--- src/rtl/axis_sub_one.sv ---
// AXI4-Stream lane decoder: subtracts 1 from every byte lane; 1-cycle latency, two-entry skid buffer.
// Backpressure: s_axis_tready drops only when the skid entry is full; build option AXIS_SUB_ONE_KEEP_MASK_EN zeroes tkeep=0 lanes.
module axis_sub_one (
  input  logic        clock,
  input  logic        reset,
  input  logic [31:0] s_axis_tdata,
  input  logic [3:0]  s_axis_tkeep,
  input  logic        s_axis_tvalid,
  output logic        s_axis_tready,
  output logic [31:0] m_axis_tdata,
  output logic [3:0]  m_axis_tkeep,
  output logic        m_axis_tvalid,
  input  logic        m_axis_tready,
  output logic [31:0] beat_count
);

  // Encoding chosen so bit0 is OUT.valid and bit1 is SKID.valid.
  typedef enum logic [1:0] {
    EMPTY = 2'b00,
    ONE   = 2'b01,
    TWO   = 2'b11
  } state_t;

  state_t      state, next_state;
  logic [31:0] out_dat, skid_dat, count_q, dec_dat;
  logic [3:0]  out_keep, skid_keep;
  logic        in_xfer, out_xfer;
  logic        load_out_in, load_out_skid, load_skid;

  assign s_axis_tready = ~state[1] & ~reset;
  assign m_axis_tvalid = state[0];
  assign m_axis_tdata  = out_dat;
  assign m_axis_tkeep  = out_keep;
  assign beat_count    = count_q;

  assign in_xfer  = s_axis_tvalid & s_axis_tready;
  assign out_xfer = m_axis_tvalid & m_axis_tready;

  always_comb begin
    dec_dat = '0;
    for (int i = 0; i < 4; i++) begin
`ifdef AXIS_SUB_ONE_KEEP_MASK_EN
      dec_dat[8*i +: 8] = s_axis_tkeep[i] ? (s_axis_tdata[8*i +: 8] - 8'h01) : 8'h00;
`else
      dec_dat[8*i +: 8] = s_axis_tdata[8*i +: 8] - 8'h01;
`endif
    end
  end

  always_comb begin
    next_state    = state;
    load_out_in   = 1'b0;
    load_out_skid = 1'b0;
    load_skid     = 1'b0;
    case (state)
      EMPTY: begin
        if (in_xfer) begin
          next_state  = ONE;
          load_out_in = 1'b1;
        end
      end
      ONE: begin
        if (in_xfer && out_xfer) begin
          load_out_in = 1'b1;
        end else if (out_xfer) begin
          next_state = EMPTY;
        end else if (in_xfer) begin
          next_state = TWO;
          load_skid  = 1'b1;
        end
      end
      TWO: begin
        if (out_xfer) begin
          next_state    = ONE;
          load_out_skid = 1'b1;
        end
      end
      default: next_state = EMPTY;
    endcase
  end

  always_ff @(posedge clock or posedge reset) begin
    if (reset) begin
      state <= EMPTY;
    end else begin
      state <= next_state;
    end
  end

  always_ff @(posedge clock or posedge reset) begin
    if (reset) begin
      out_dat   <= '0;
      out_keep  <= '0;
      skid_dat  <= '0;
      skid_keep <= '0;
      count_q   <= '0;
    end else begin
      if (load_out_in) begin
        out_dat  <= dec_dat;
        out_keep <= s_axis_tkeep;
      end else if (load_out_skid) begin
        out_dat  <= skid_dat;
        out_keep <= skid_keep;
      end
      // Skid entry is zeroed when drained so an empty skid always reads as zero.
      if (load_skid) begin
        skid_dat  <= dec_dat;
        skid_keep <= s_axis_tkeep;
      end else if (load_out_skid) begin
        skid_dat  <= '0;
        skid_keep <= '0;
      end
      if (out_xfer) begin
        count_q <= count_q + 32'd1;
      end
    end
  end

endmodule

--- config.mk ---
export PLATFORM = asap7
export DESIGN_NAME = axis_sub_one
export DESIGN_NICKNAME = d
export VERILOG_FILES = /design/src/rtl/axis_sub_one.sv
export SDC_FILE = /design/constraint.sdc
export NUM_CORES = 1
export LEC_CHECK = 0
export BUFFER_PORTS_ARGS = -buffer_cell BUFx2_ASAP7_75t_R
export CAP_MARGIN = 40
export CORE_MARGIN = 1
export CORE_UTILIZATION = 40
export CORNER = TC
export CTS_BUF_LIST = BUFx2_ASAP7_75t_R
export CTS_CLUSTER_SIZE = 25
export DETAILED_ROUTE_END_ITERATION = 10
export PLACE_DENSITY = 0.71
export SLEW_MARGIN = 20
export SYNTH_ARGS = -nofsm -noshare
export SYNTH_HDL_FRONTEND = slang
export SYNTH_SLANG_ARGS = --single-unit
export TNS_END_PERCENT = 5
--- constraint.sdc ---
# times in ps, capacitances in fF
create_clock -name clock -period 1392 [get_ports clock]
set_input_delay 208.8 -clock clock [delete_from_list [all_inputs] [get_ports clock]]
set_output_delay 208.8 -clock clock [all_outputs]
set_load 3 [all_outputs]
--- asap7_excerpts/config.mk ---
# Excerpt of asap7/config.mk
# A value set with ?= is a default, which the design's own settings replace.
export DONT_USE_CELLS          = *x1p*_ASAP7* *xp*_ASAP7*
export DONT_USE_CELLS          += SDF* ICG*
export IO_PLACER_H             ?= M4
export IO_PLACER_V             ?= M5
export MIN_ROUTING_LAYER       ?= M2
export MIN_CLK_ROUTING_LAYER   ?= M4
export MAX_ROUTING_LAYER       ?= M7
--- asap7_excerpts/tech.lef ---
# Excerpt of asap7/lef/asap7_tech_1x_201209.lef
LAYER M2
  TYPE ROUTING ;
  DIRECTION HORIZONTAL ;
  WIDTH 0.018 ;
  PITCH 0.045 0.036 ;
END M2
LAYER M3
  TYPE ROUTING ;
  DIRECTION VERTICAL ;
  PITCH 0.036 ;
  WIDTH 0.018 ;
END M3
LAYER M4
  TYPE ROUTING ;
  DIRECTION HORIZONTAL ;
  PITCH 0.048 ;
  WIDTH 0.024 ;
END M4
LAYER M5
  TYPE ROUTING ;
  DIRECTION VERTICAL ;
  PITCH 0.048 ;
  WIDTH 0.024 ;
END M5
LAYER M6
  TYPE ROUTING ;
  DIRECTION HORIZONTAL ;
  PITCH 0.064 ;
  WIDTH 0.032 ;
END M6
LAYER M7
  TYPE ROUTING ;
  DIRECTION VERTICAL ;
  PITCH 0.064 ;
  WIDTH 0.032 ;
  TYPE ROUTING ;
  DIRECTION VERTICAL ;
END M7
# Excerpt of asap7/lef/asap7sc7p5t_28_R_1x_220121a.lef
SITE asap7sc7p5t
  CLASS CORE ;
  SIZE 0.054 BY 0.270 ;
END asap7sc7p5t
--- asap7_excerpts/setRC.tcl ---
# Excerpt of asap7/setRC.tcl
# Resistance in kohm and capacitance in fF, per um of wire. Final timing uses extracted values instead.
set_layer_rc -layer M2 -resistance 4.62311E-02 -capacitance 1.84542E-01
set_layer_rc -layer M3 -resistance 3.63251E-02 -capacitance 1.53955E-01
set_layer_rc -layer M4 -resistance 2.03083E-02 -capacitance 1.89434E-01
set_layer_rc -layer M5 -resistance 1.93005E-02 -capacitance 1.71593E-01
set_layer_rc -layer M6 -resistance 1.18619E-02 -capacitance 1.76146E-01
set_layer_rc -layer M7 -resistance 1.25311E-02 -capacitance 1.47030E-01
set_wire_rc -signal -resistance 3.23151E-02 -capacitance 1.73323E-01
set_wire_rc -clock -resistance 5.13971E-02 -capacitance 1.44549E-01
--- asap7_excerpts/cells.lib ---
/* An excerpt, not the whole library; the values are those that the flow read. It holds, for a
   selection of cell families, the type with the most instances after synthesis of the first run. It
   also covers part of the worst setup path after synthesis of the first run. Some of that path's
   arcs have their delay table, in full. Further tables are examples, with their first few index
   points only. Units and nominal conditions, the same in each file, are given once. Everything else
   is left out. */
/* asap7/lib/NLDM/asap7sc7p5t_INVBUF_RVT_TT_nldm_220122.lib.gz */
library (asap7sc7p5t_INVBUF_RVT_TT_nldm_211120) {
  delay_model : table_lookup;
  capacitive_load_unit (1,ff);
  leakage_power_unit : "1pW";
  time_unit : "1ps";
  voltage_unit : "1V";
  input_threshold_pct_fall : 50;
  input_threshold_pct_rise : 50;
  nom_temperature : 25;
  nom_voltage : 0.7;
  output_threshold_pct_fall : 50;
  output_threshold_pct_rise : 50;
  slew_lower_threshold_pct_fall : 10;
  slew_lower_threshold_pct_rise : 10;
  slew_upper_threshold_pct_fall : 90;
  slew_upper_threshold_pct_rise : 90;
  operating_conditions (PVT_0P7V_25C) {
    process : 1;
    temperature : 25;
    voltage : 0.7;
  }
  lu_table_template (delay_template_7x7_x1) {
    variable_1 : input_net_transition;
    variable_2 : total_output_net_capacitance;
  }
  cell (INVx1_ASAP7_75t_R) {
    area : 0.04374;
    leakage_power () {
      value : 51.1588;
    }
    pin (Y) {
      direction : output;
      function : "!A";
      max_capacitance : 46.08;
      timing () {
        related_pin : "A";
        timing_sense : negative_unate;
        timing_type : combinational;
        cell_rise (delay_template_7x7_x1) {
          index_1 ("5, 10, 20, 40, 80, 160, 320");
          index_2 ("0.72, 1.44, 2.88, 5.76, 11.52, 23.04, 46.08");
          values ( \
            "6.90715, 9.84125, 15.5755, 26.9756, 49.6911, 95.0852, 185.841", \
            "8.69936, 11.6159, 17.3129, 28.738, 51.4415, 96.774, 187.526", \
            "11.5932, 15.2686, 21.1646, 32.4575, 55.0418, 100.506, 191.151", \
            "15.6899, 20.6986, 28.2361, 39.9619, 62.513, 107.798, 198.791", \
            "21.0838, 28.1233, 38.7407, 54.3196, 77.9532, 123.03, 213.516", \
            "28.5652, 38.3047, 53.061, 74.7708, 106.1, 154.007, 243.749", \
            "38.8422, 52.0426, 72.259, 102.852, 146.785, 210.057, 305.864" \
          );
        }
      }
    }
    pin (A) {
      direction : input;
      capacitance : 0.619928;
    }
  }
}
/* asap7/lib/NLDM/asap7sc7p5t_OA_RVT_TT_nldm_211120.lib.gz */
library (asap7sc7p5t_OA_RVT_TT_nldm_211120) {
  power_lut_template (power_template_7x7_x1) {
    variable_1 : input_transition_time;
    variable_2 : total_output_net_capacitance;
  }
  cell (OAI21x1_ASAP7_75t_R) {
    area : 0.11664;
    leakage_power () {
      value : 140.085;
    }
    pin (Y) {
      direction : output;
      function : "(!A1 * !A2) + (!B)";
      max_capacitance : 46.08;
      internal_power () {
        related_pin : "B";
        when : "(!A1 * A2)";
        rise_power (power_template_7x7_x1) {
          index_1 ("5, 10");
          index_2 ("0.72, 1.44");
          values ( \
            "0.340016, 0.343668", \
            "0.330112, 0.336726" \
          );
        }
      }
    }
    pin (A1) {
      direction : input;
      capacitance : 1.1124;
    }
    pin (A2) {
      direction : input;
      capacitance : 0.952497;
    }
    pin (B) {
      direction : input;
      capacitance : 1.25069;
    }
  }
}
/* asap7/lib/NLDM/asap7sc7p5t_SEQ_RVT_TT_nldm_220123.lib */
library (asap7sc7p5t_SEQ_RVT_TT_nldm_220123) {
  power_lut_template (passive_power_template_7x1) {
    variable_1 : input_transition_time;
  }
  cell (DFFASRHQNx1_ASAP7_75t_R) {
    area : 0.37908;
    leakage_power () {
      value : 288.555;
    }
    pin (QN) {
      direction : output;
      function : "IQN";
      max_capacitance : 46.08;
    }
    pin (CLK) {
      direction : input;
      capacitance : 0.462899;
      internal_power () {
        when : "(!D * !RESETN * !SETN * !QN)";
        rise_power (passive_power_template_7x1) {
          index_1 ("5, 10, 20");
          values ( \
            "0.267014, 0.264108, 0.259228" \
          );
        }
      }
    }
    pin (D) {
      direction : input;
      capacitance : 0.561679;
    }
    pin (RESETN) {
      direction : input;
      capacitance : 0.73979;
    }
    pin (SETN) {
      direction : input;
      capacitance : 1.07945;
    }
    ff (IQN,IQNN) {
      clear : "!SETN";
      clocked_on : "CLK";
      next_state : "!D";
      preset : "!RESETN";
    }
  }
}
/* asap7/lib/NLDM/asap7sc7p5t_SIMPLE_RVT_TT_nldm_211120.lib.gz */
library (asap7sc7p5t_SIMPLE_RVT_TT_nldm_211120) {
  lu_table_template (delay_template_7x7_x1) {
    variable_1 : input_net_transition;
    variable_2 : total_output_net_capacitance;
  }
  cell (AND2x2_ASAP7_75t_R) {
    area : 0.08748;
    pin (Y) {
      direction : output;
      function : "(A * B)";
      max_capacitance : 92.16;
      timing () {
        related_pin : "B";
        timing_sense : positive_unate;
        timing_type : combinational;
        cell_rise (delay_template_7x7_x1) {
          index_1 ("5, 10, 20, 40, 80, 160, 320");
          index_2 ("1.44, 2.88, 5.76, 11.52, 23.04, 46.08, 92.16");
          values ( \
            "19.3874, 22.9997, 29.2926, 41.028, 63.9819, 109.645, 200.823", \
            "21.042, 24.6474, 30.9179, 42.684, 65.5665, 111.298, 202.421", \
            "24.0901, 27.6689, 33.958, 45.7099, 68.6626, 114.338, 205.529", \
            "29.1856, 32.8519, 39.2134, 50.9233, 73.883, 119.549, 210.757", \
            "35.9253, 39.6315, 46.0417, 57.8838, 80.9535, 126.654, 217.862", \
            "44.7857, 48.6958, 55.1477, 66.9493, 90.0904, 136.087, 227.247", \
            "55.5272, 59.9823, 66.7524, 78.5316, 101.355, 147.208, 238.648" \
          );
        }
      }
    }
    pin (A) {
      direction : input;
      capacitance : 0.483326;
    }
    pin (B) {
      direction : input;
      capacitance : 0.526322;
    }
  }
  cell (OR3x1_ASAP7_75t_R) {
    area : 0.08748;
    leakage_power () {
      value : 98.7865;
    }
    pin (Y) {
      direction : output;
      function : "(A) + (B) + (C)";
      max_capacitance : 46.08;
    }
    pin (A) {
      direction : input;
      capacitance : 0.591509;
    }
    pin (B) {
      direction : input;
      capacitance : 0.553062;
    }
    pin (C) {
      direction : input;
      capacitance : 0.553348;
    }
  }
}
# Word-level counts from Yosys, hierarchy flattened

Index checks and enable logic that the tools add are counted.

Register bits: 106
Input bits: 40

Add/subtract/negate cells: 5
Eq/ne operators: 6
Muxes and demuxes: 22
Bitwise logic cells: 5
Reduce and logical (&&, ||, !) cells: 5

Operators by type and width:

| operator                                                              | count |
|---|---|
| 32-bit two-way mux                                                    | 4 |
| 32-bit by 1-bit adder with 32-bit output, second input constant       | 1 |
| 8-bit by 1-bit subtractor with 8-bit output, second input constant    | 4 |
| 4-bit two-way mux                                                     | 4 |
| 2-bit two-way mux                                                     | 5 |
| 1-bit two-way mux                                                     | 7 |
| 2-bit != test, second input constant                                  | 3 |
| 2-bit case mux with 3 select lines                                    | 1 |
| 4-bit AND reduction                                                   | 1 |
| 2-bit nonzero test                                                    | 2 |
| 1-bit AND                                                             | 3 |
| 3-bit != test, second input constant                                  | 1 |
| 2-bit by 1-bit equality test with 1-bit output, second input constant | 1 |
| 2-bit equality test, second input constant                            | 1 |
| 2-bit logical NOT                                                     | 1 |
| 1-bit inverter                                                        | 2 |
| 1-bit case mux with 2 select lines                                    | 1 |
| 1-bit logical AND                                                     | 1 |

# Longest topological paths before layout

Gate-level depths: netlist of the first run.

Depth after elaboration: 8
Mapped depth: 7
Mapped depth without buffers: 5

# Worst setup path after synthesis of the first run

No wires, ideal clock.

Kind: input to output
Start: input reset
End: output s_axis_tready
Arrival: 611.2 ps
Required time: 1183.2 ps
Setup slack: 572.0 ps
Stages: 2
Path through: INVx1 > AND2x2

Longest elaborated chain between the ends: 2

RTL lines:

| what           | RTL line | source |
|---|---|---|
| from (decl)    | 5        | `input logic reset,` |
| 1-bit inverter | 30       | `assign s_axis_tready = ~state[1] & ~reset;` |
| 1-bit AND      | 30       |  |
| to (decl)      | 9        | `output logic s_axis_tready,` |

Every way passes these cells.

# Worst setup path in the final report of the first run

Same ends and word-level chain as after synthesis.

# The excerpt's cells in the synthesized netlist of the first run

Instances and area:

| library cell     | count | total area (um^2) |
|---|---|---|
| DFFASRHQNx1      | 106   | 40.182 |
| INVx1            | 77    | 3.368 |
| OAI21x1          | 48    | 5.599 |
| OR3x1            | 44    | 3.849 |
| AND2x2           | 10    | 0.875 |
| other types (21) | 260   | 28.008 |
| total            | 545   | 81.881 |

# Slew, load and delay along the worst setup path after synthesis of the first run

No wires, ideal clock.

Kind: input to output
Arrival at the input port: 208.8 ps

Arcs:

| library cell | timing arc | transitions | input transition (ps) | fanout | load capacitance (fF) | arc delay (ps) |
|---|---|---|---|---|---|---|
| INVx1        | A->Y       | fall->rise  | 0.0                   | 108    | 79.50                 | 315.8 |
| AND2x2       | B->Y       | rise->rise  | 693.0                 | 1      | 3.00                  | 86.6 |

Arrival: 611.2 ps
Required time: 1183.2 ps
Setup slack: 572.0 ps

==> out/results.tsv, run 1 <==
stage	metric	value	unit
power	clock network fraction of total power	15.4	%
sta	Fin. Hold Viols	0	
hold_path	HP Class	flip-flop to flip-flop	
routing	routed length on M4	143	um
critical_path	Reg2Reg Depth	7	
global_route	largest net degree at the start of global routing	57	
clock_network	CTS-repair resized insts	0	
sta	min Tclk post-route	564	ps
routing	DR vias/cell	6.56	
routing	detailed-route wire length per cell	1.85	um
status	status	finished clean	
global_route	gr ovfl total	0	
clock_network	Clock Tree Root	BUFx2	
power	Comb power frac	35.4	%
critical_path	CP required	1183	ps
power	total power	258	uW
routing	DRC errors left	0	
floorplanning	die height	16.3	um
job	max-cap viol count	0	
sta	fin crit share	40.5	%
clock_network	Clock Latency Late Sink	75	ps
synth	FFs w/ async S/R, synth	100	%
cells_and_area	Synth-to-Final Area Change	19.4	%
cells_and_area	ANT cells	0	
synth	ranking of synthesized cells by area	DFFASRHQNx1 (49%), OAI21x1 (6.8%), XNOR2x2 (6.3%), OR3x1 (4.7%), AO21x1 (4.2%)	
routing	number of routed nets with antenna violations	0	
routing	via count	5625	
critical_path	Critical R2R Launch	state[0]	
synth	synthesized area per cell	0.150	sq um
sta	Slew @ Worst Pin	168	ps
critical_path	Critical Path Source	reset	
sta	Final WS setup	828	ps
cells_and_area	share of layout cells above drive strength 1	32.5	%
global_route	vias in the first global route	5195	
critical_path	critical path class	input port to output port	
clock_network	Worst-path clk slew	49	ps
synth	Yosys Warn Count	1	
power	P_sw	92.8	uW
sta	Setup-failing EPs final	0	
critical_path	Crit. End Element	output port	
global_route	GRT Total Usage	7.42	%
sta	TNS Setup	0	ps
synth	sequential area share after synthesis	49.1	%
clock_network	H-tree Lvls	3	
sta	skew final	8.92	ps
synth	#FFs+latches synth	106	
placement	PortBufs	109	
sta	RSZ-0062 raised after global routing	no	
routing	First DRT Iteration DRCs	157	
synth	Cells after Synth	545	
clock_network	post-CTS setup repair buffer count	0	
power	power per cell area	2640	nW/um^2
placement	Post-DP HPWL	1130	um
clock_network	clk buf depth	2	
placement	worst slack, placed	822	ps
critical_path	Critical Path AT	356	ps
critical_path	FF-to-FF End	m_axis_tkeep[0]	
floorplanning	Chip Width	16.3	um
global_route	first-pass GRT wire length	2530	um
cells_and_area	Final nets	788	
synth	top-area cell type share of the netlist area	49.1	%
clock_network	Num Clock Sinks	106	
cells_and_area	Finished Core Util	48.9	%
critical_path	Worst Setup EP	s_axis_tready	
floorplanning	Die Footprint	266	sq um
routing	M2 wire length	613	um
power	Pleak	62.5	nW
floorplanning	boundary pin count	110	
routing	length of routed M3 wiring	752	um
clock_network	total CTS buffers	9	
placement	gp weighted congestion	0.559	
power	switching share of power	35.9	%
critical_path	r2r setup slk	989	ps
floorplanning	Rows	52	
clock_network	CTS tree	built	
floorplanning	core area	200	sq um
power	Peak VDD IR	0.563	mV
clock_network	hold buffers post-CTS	0	
synth	Synth area leader	DFFASRHQNx1	
synth	post-synth cell types	26	
routing	DRT Pass-1 Iters	3	
power	Seq pwr share	49.1	%
power	P_int	166	uW
critical_path	Worst Path Max Fanout	53	
routing	routed wire length	1590	um
critical_path	CP Launch Type	input port	
floorplanning	initial core utilization	40.9	%
sta	fin. max-slew vios	0	
sta	Max Freq	1.77	GHz
synth	Most used DFF post-synth	DFFASRHQNx1	
synth	Synth Cell Area	81.9	sq um
sta	Rel. slew slack	47.5	%
-- routing by layer --
| layer | track usage (%) | part of all wire [%] | up-vias |
|---|---|---|---|
| M6 | 0 | 0 | 0 |
| M7 | 0 | 0 | - |
| M2 | 17.4 | 39 | 3166 |
| M1 | - | - | 2101 |
| M4 | 2.12 | 9.0 | 74 |
| M5 | 2.92 | 4.8 | 0 |
| M3 | 14.2 | 47 | 284 |
-- cells in the final DEF, fill, tap and decap left out, types with 28 or more instances in the layout --
master / synthesis / layout
DFFASRHQNx1: 106 / 106
TIEHIx1: 1 / 106
OA21x2: 28 / 28
XNOR2x2: 32 / 32
NAND2x1: 37 / 37
OR3x1: 44 / 44
INVx1: 77 / 76
OAI21x1: 48 / 48
BUFx2: 26 / 118
AO21x1: 39 / 39
-- synthesized netlist by cell type (7+ instances only) --
| cell type | number |
|---|---|
| DFFASRHQNx1 | 106 |
| INVx1 | 77 |
| OAI21x1 | 48 |
| OR3x1 | 44 |
| AO21x1 | 39 |
| NAND2x1 | 37 |
| XNOR2x2 | 32 |
| OA21x2 | 28 |
| BUFx2 | 26 |
| OA211x2 | 24 |
| OR2x2 | 13 |
| OR4x1 | 12 |
| XNOR2x1 | 11 |
| AND2x2 | 10 |
| NOR2x1 | 7 |
| OR5x1 | 7 |
-- worst min path at each step --
stage	slack (ps)	endpoint	from	cells past startpoint
CTS	54	m_axis_tdata[8]	m_axis_tdata[8]	1
global placement	57	m_axis_tdata[8]	m_axis_tdata[8]	1
global route	57	m_axis_tdata[8]	m_axis_tdata[8]	1
finish	54	m_axis_tdata[8]	m_axis_tdata[8]	1
floorplan	55	m_axis_tdata[0]	m_axis_tdata[0]	1
detailed placement	57	m_axis_tdata[8]	m_axis_tdata[8]	1
-- layout make-up --
cell class | instances | area, sq um
inverter | 77 | 3.40
multi-input combinational | 331 | 35.8
sequential | 106 | 40.2
clock buffer | 9 | 0.656
tie | 106 | 4.64
clock inverter | 7 | 0.554
timing repair buffer | 117 | 9.52
tap | 104 | 3.03
fill | 1041 | 102
-- registers in the layout (all words and copies together) (netlist names) --
signal,flops
beat_count,32
m_axis_tdata,32
skid_dat,32
m_axis_tkeep,4
skid_keep,4
state,2
-- worst max-delay path: stages --
cell	delay, ps
BUFx2	19
INVx3	59
AND2x2	42
BUFx2	24
-- kinds of logic (layout without fill, tap and decap cells) --
| group | count (synthesis) | after routing | synth area share [%] |
|---|---|---|---|
| AOI/OAI and AO/OA | 151 | 151 | 19.9 |
| xor gates and xnor gates | 43 | 43 | 8.62 |
| buffers and inverters | 107 | 210 | 7.14 |
| DFF | 106 | 106 | 49.1 |
| other | 1 | 106 | 0.0534 |
| and+or+nand+nor | 137 | 137 | 15.2 |
-- stage by stage --
| stage | cell area [sq um] | hold slack (ps) | std cells |
|---|---|---|---|
| floorplan | 86.5 | 54.7 | 650 |
| global placement | 95.4 | 56.6 | 837 |
| detailed placement | 95.9 | 56.8 | 839 |
| CTS | 97.1 | 54.1 | 855 |
| global route | 97.8 | 57.1 | 857 |
| finish | 97.8 | 54.3 | 857 |
-- power groups by stage --
stage | logic (mW) | clock network (mW) | registers (mW)
6_report | 0.0916 | 0.0399 | 0.127
2_1_floorplan | 0.0714 | 0 | 0.128
3_3_place_gp | 0.0911 | 0 | 0.130
3_5_place_dp | 0.0919 | 0 | 0.130
4_1_cts | 0.0922 | 0.0409 | 0.127
5_1_grt | 0.0968 | 0.0436 | 0.129
Note: power is estimated with default switching activity, not from simulation.
==> inputs of run 2 (changes only) <==
==> constraint.sdc (replaced) <==
# times in ps, capacitances in fF
create_clock -name clock -period 530 [get_ports clock]
set_input_delay 79.5 -clock clock [delete_from_list [all_inputs] [get_ports clock]]
set_output_delay 79.5 -clock clock [all_outputs]
set_load 3 [all_outputs]
==> run 2 against run 1 <==
  * Critical path depth up 1
  * Design area about the same
  * Clock power rose to 2.9 times the previous value
  * Critical endpoint is now beat_count[29]
  * Largest cell class unchanged
==> out/results.tsv, run 2 (same netlist as run 1, synthesis figures left out) <==
stage	metric	value	unit
status	status	finished clean	
critical_path	crit path max-delay cell type	OR4x1	
routing	DRC errors left	0	
placement	Post-DP HPWL	1110	um
critical_path	Largest stage delay, worst path	93	ps
sta	fin crit share	70.7	%
sta	Setup-failing EPs final	0	
clock_network	post-CTS setup repair buffer count	0	
clock_network	Worst-path clk slew	54	ps
global_route	vias in the first global route	5125	
power	Peak VDD IR	1.84	mV
sta	smallest hold slack	12.1	ps
critical_path	Top delay family on crit path	simple AND/OR/NAND/NOR gates	
sta	fin. max-slew vios	0	
floorplanning	boundary pin count	110	
critical_path	Crit. End Element	flip-flop	
power	switching share of power	36.4	%
floorplanning	initial core utilization	40.9	%
critical_path	r2r setup slk	155	ps
clock_network	total CTS buffers	9	
placement	gp weighted congestion	0.556	
cells_and_area	Synth-to-Final Area Change	19.5	%
routing	DR vias/cell	6.48	
sta	Max Freq	2.67	GHz
critical_path	CP cell instances	OR2x2 -> OR5x1 -> OR4x1 -> OR3x1 -> XNOR2x2	
clock_network	clk buf depth	2	
critical_path	CP required	590	ps
power	Comb power frac	34.8	%
routing	number of routed nets with antenna violations	0	
job	max-cap viol count	0	
placement	worst slack, placed	151	ps
placement	PortBufs	109	
critical_path	CP Launch Type	flip-flop	
sta	skew final	11.3	ps
power	P_sw	251	uW
clock_network	hold buffers post-CTS	0	
cells_and_area	most common cell after layout, fill and taps aside	BUFx2	
sta	Slew @ Worst Pin	188	ps
routing	via count	5539	
power	power per cell area	7040	nW/um^2
clock_network	Num Clock Sinks	106	
cells_and_area	most frequent cells in the layout	BUFx2 (118), DFFASRHQNx1 (106), TIEHIx1 (106), INVx1 (76), OAI21x1 (48)	
floorplanning	Chip Width	16.3	um
hold_path	HP Class	input port to flip-flop	
routing	routed wire length	1570	um
power	clock network fraction of total power	16.7	%
routing	detailed-route wire length per cell	1.84	um
sta	Final WS setup	155	ps
sta	Fin. Hold Viols	0	
routing	routed length on M4	155	um
sta	RSZ-0062 raised after global routing	no	
power	Pleak	61.6	nW
sta	Rel. slew slack	41.2	%
routing	First DRT Iteration DRCs	112	
cells_and_area	Final nets	786	
sta	TNS Setup	0	ps
critical_path	Worst Path Max Fanout	19	
global_route	first-pass GRT wire length	2530	um
floorplanning	die height	16.3	um
routing	length of routed M3 wiring	746	um
floorplanning	core area	200	sq um
floorplanning	Rows	52	
power	Seq pwr share	48.4	%
routing	M2 wire length	594	um
clock_network	Clock Latency Late Sink	78	ps
global_route	GRT Total Usage	7.40	%
clock_network	Clock Tree Root	BUFx2	
critical_path	Critical Path AT	434	ps
clock_network	CTS-repair resized insts	0	
clock_network	CTS tree	built	
cells_and_area	ANT cells	0	
power	P_int	438	uW
critical_path	Buf/Inv on CP	0	
global_route	gr ovfl total	0	
sta	min Tclk post-route	375	ps
global_route	largest net degree at the start of global routing	108	
cells_and_area	Finished Core Util	48.9	%
critical_path	critical path class	flip-flop to flip-flop	
cells_and_area	# fillers	1092	
floorplanning	Die Footprint	266	sq um
clock_network	H-tree Lvls	3	
routing	DRT Pass-1 Iters	2	
cells_and_area	share of layout cells above drive strength 1	32.4	%
-- run 2: path summary, 6_finish.rpt --
check	end	from	cells after the start
max in group asynchronous	m_axis_tdata[27]	reset	3
worst max-delay path	beat_count[29]	state[0]	5
worst max register to register	beat_count[29]	state[0]	5
min in group asynchronous	state[1]	reset	3
worst min register to register	m_axis_tdata[0]	m_axis_tdata[0]	1
worst min-delay path	skid_dat[8]	s_axis_tdata[8]	2
-- run 2: layer usage --
layer  share of wire, %  global-route usage [%]  vias to the layer above
M7                    0                       0                        -
M3                   47                    14.0                      294
M2                   38                    17.1                     3080
M5                  4.9                    2.77                        0
M6                    0                       0                        0
M1                    -                       -                     2095
M4                  9.8                    2.68                       70
-- run 2: cell type report --
type | count | area [sq um] | area share (%)
sequential | 106 | 40.2 | 41.1
multi-input combinational | 331 | 35.8 | 36.6
timing repair buffer | 115 | 9.00 | 9.19
tie | 106 | 4.64 | 4.74
inverter | 77 | 3.40 | 3.47
tap | 104 | 3.03 | 3.10
clock inverter | 7 | 1.15 | 1.18
clock buffer | 9 | 0.656 | 0.670
-- run 2: stage by stage --
step | instance area (sq um) | cells | power, mW
2_1_floorplan | 86.5 | 650 | 0.523
3_3_place_gp | 95.6 | 838 | 0.581
3_5_place_dp | 95.6 | 838 | 0.583
4_1_cts | 97.4 | 854 | 0.693
5_1_grt | 97.9 | 855 | 0.715
6_report | 97.9 | 855 | 0.689
-- run 2: power groups by stage --
stage,combinational [mW],clock (mW),sequential [mW]
after global placement,0.239,0,0.341
after detailed placement,0.241,0,0.342
after CTS,0.242,0.117,0.334
after floorplan,0.187,0,0.335
after global routing,0.253,0.124,0.338
final,0.240,0.115,0.334
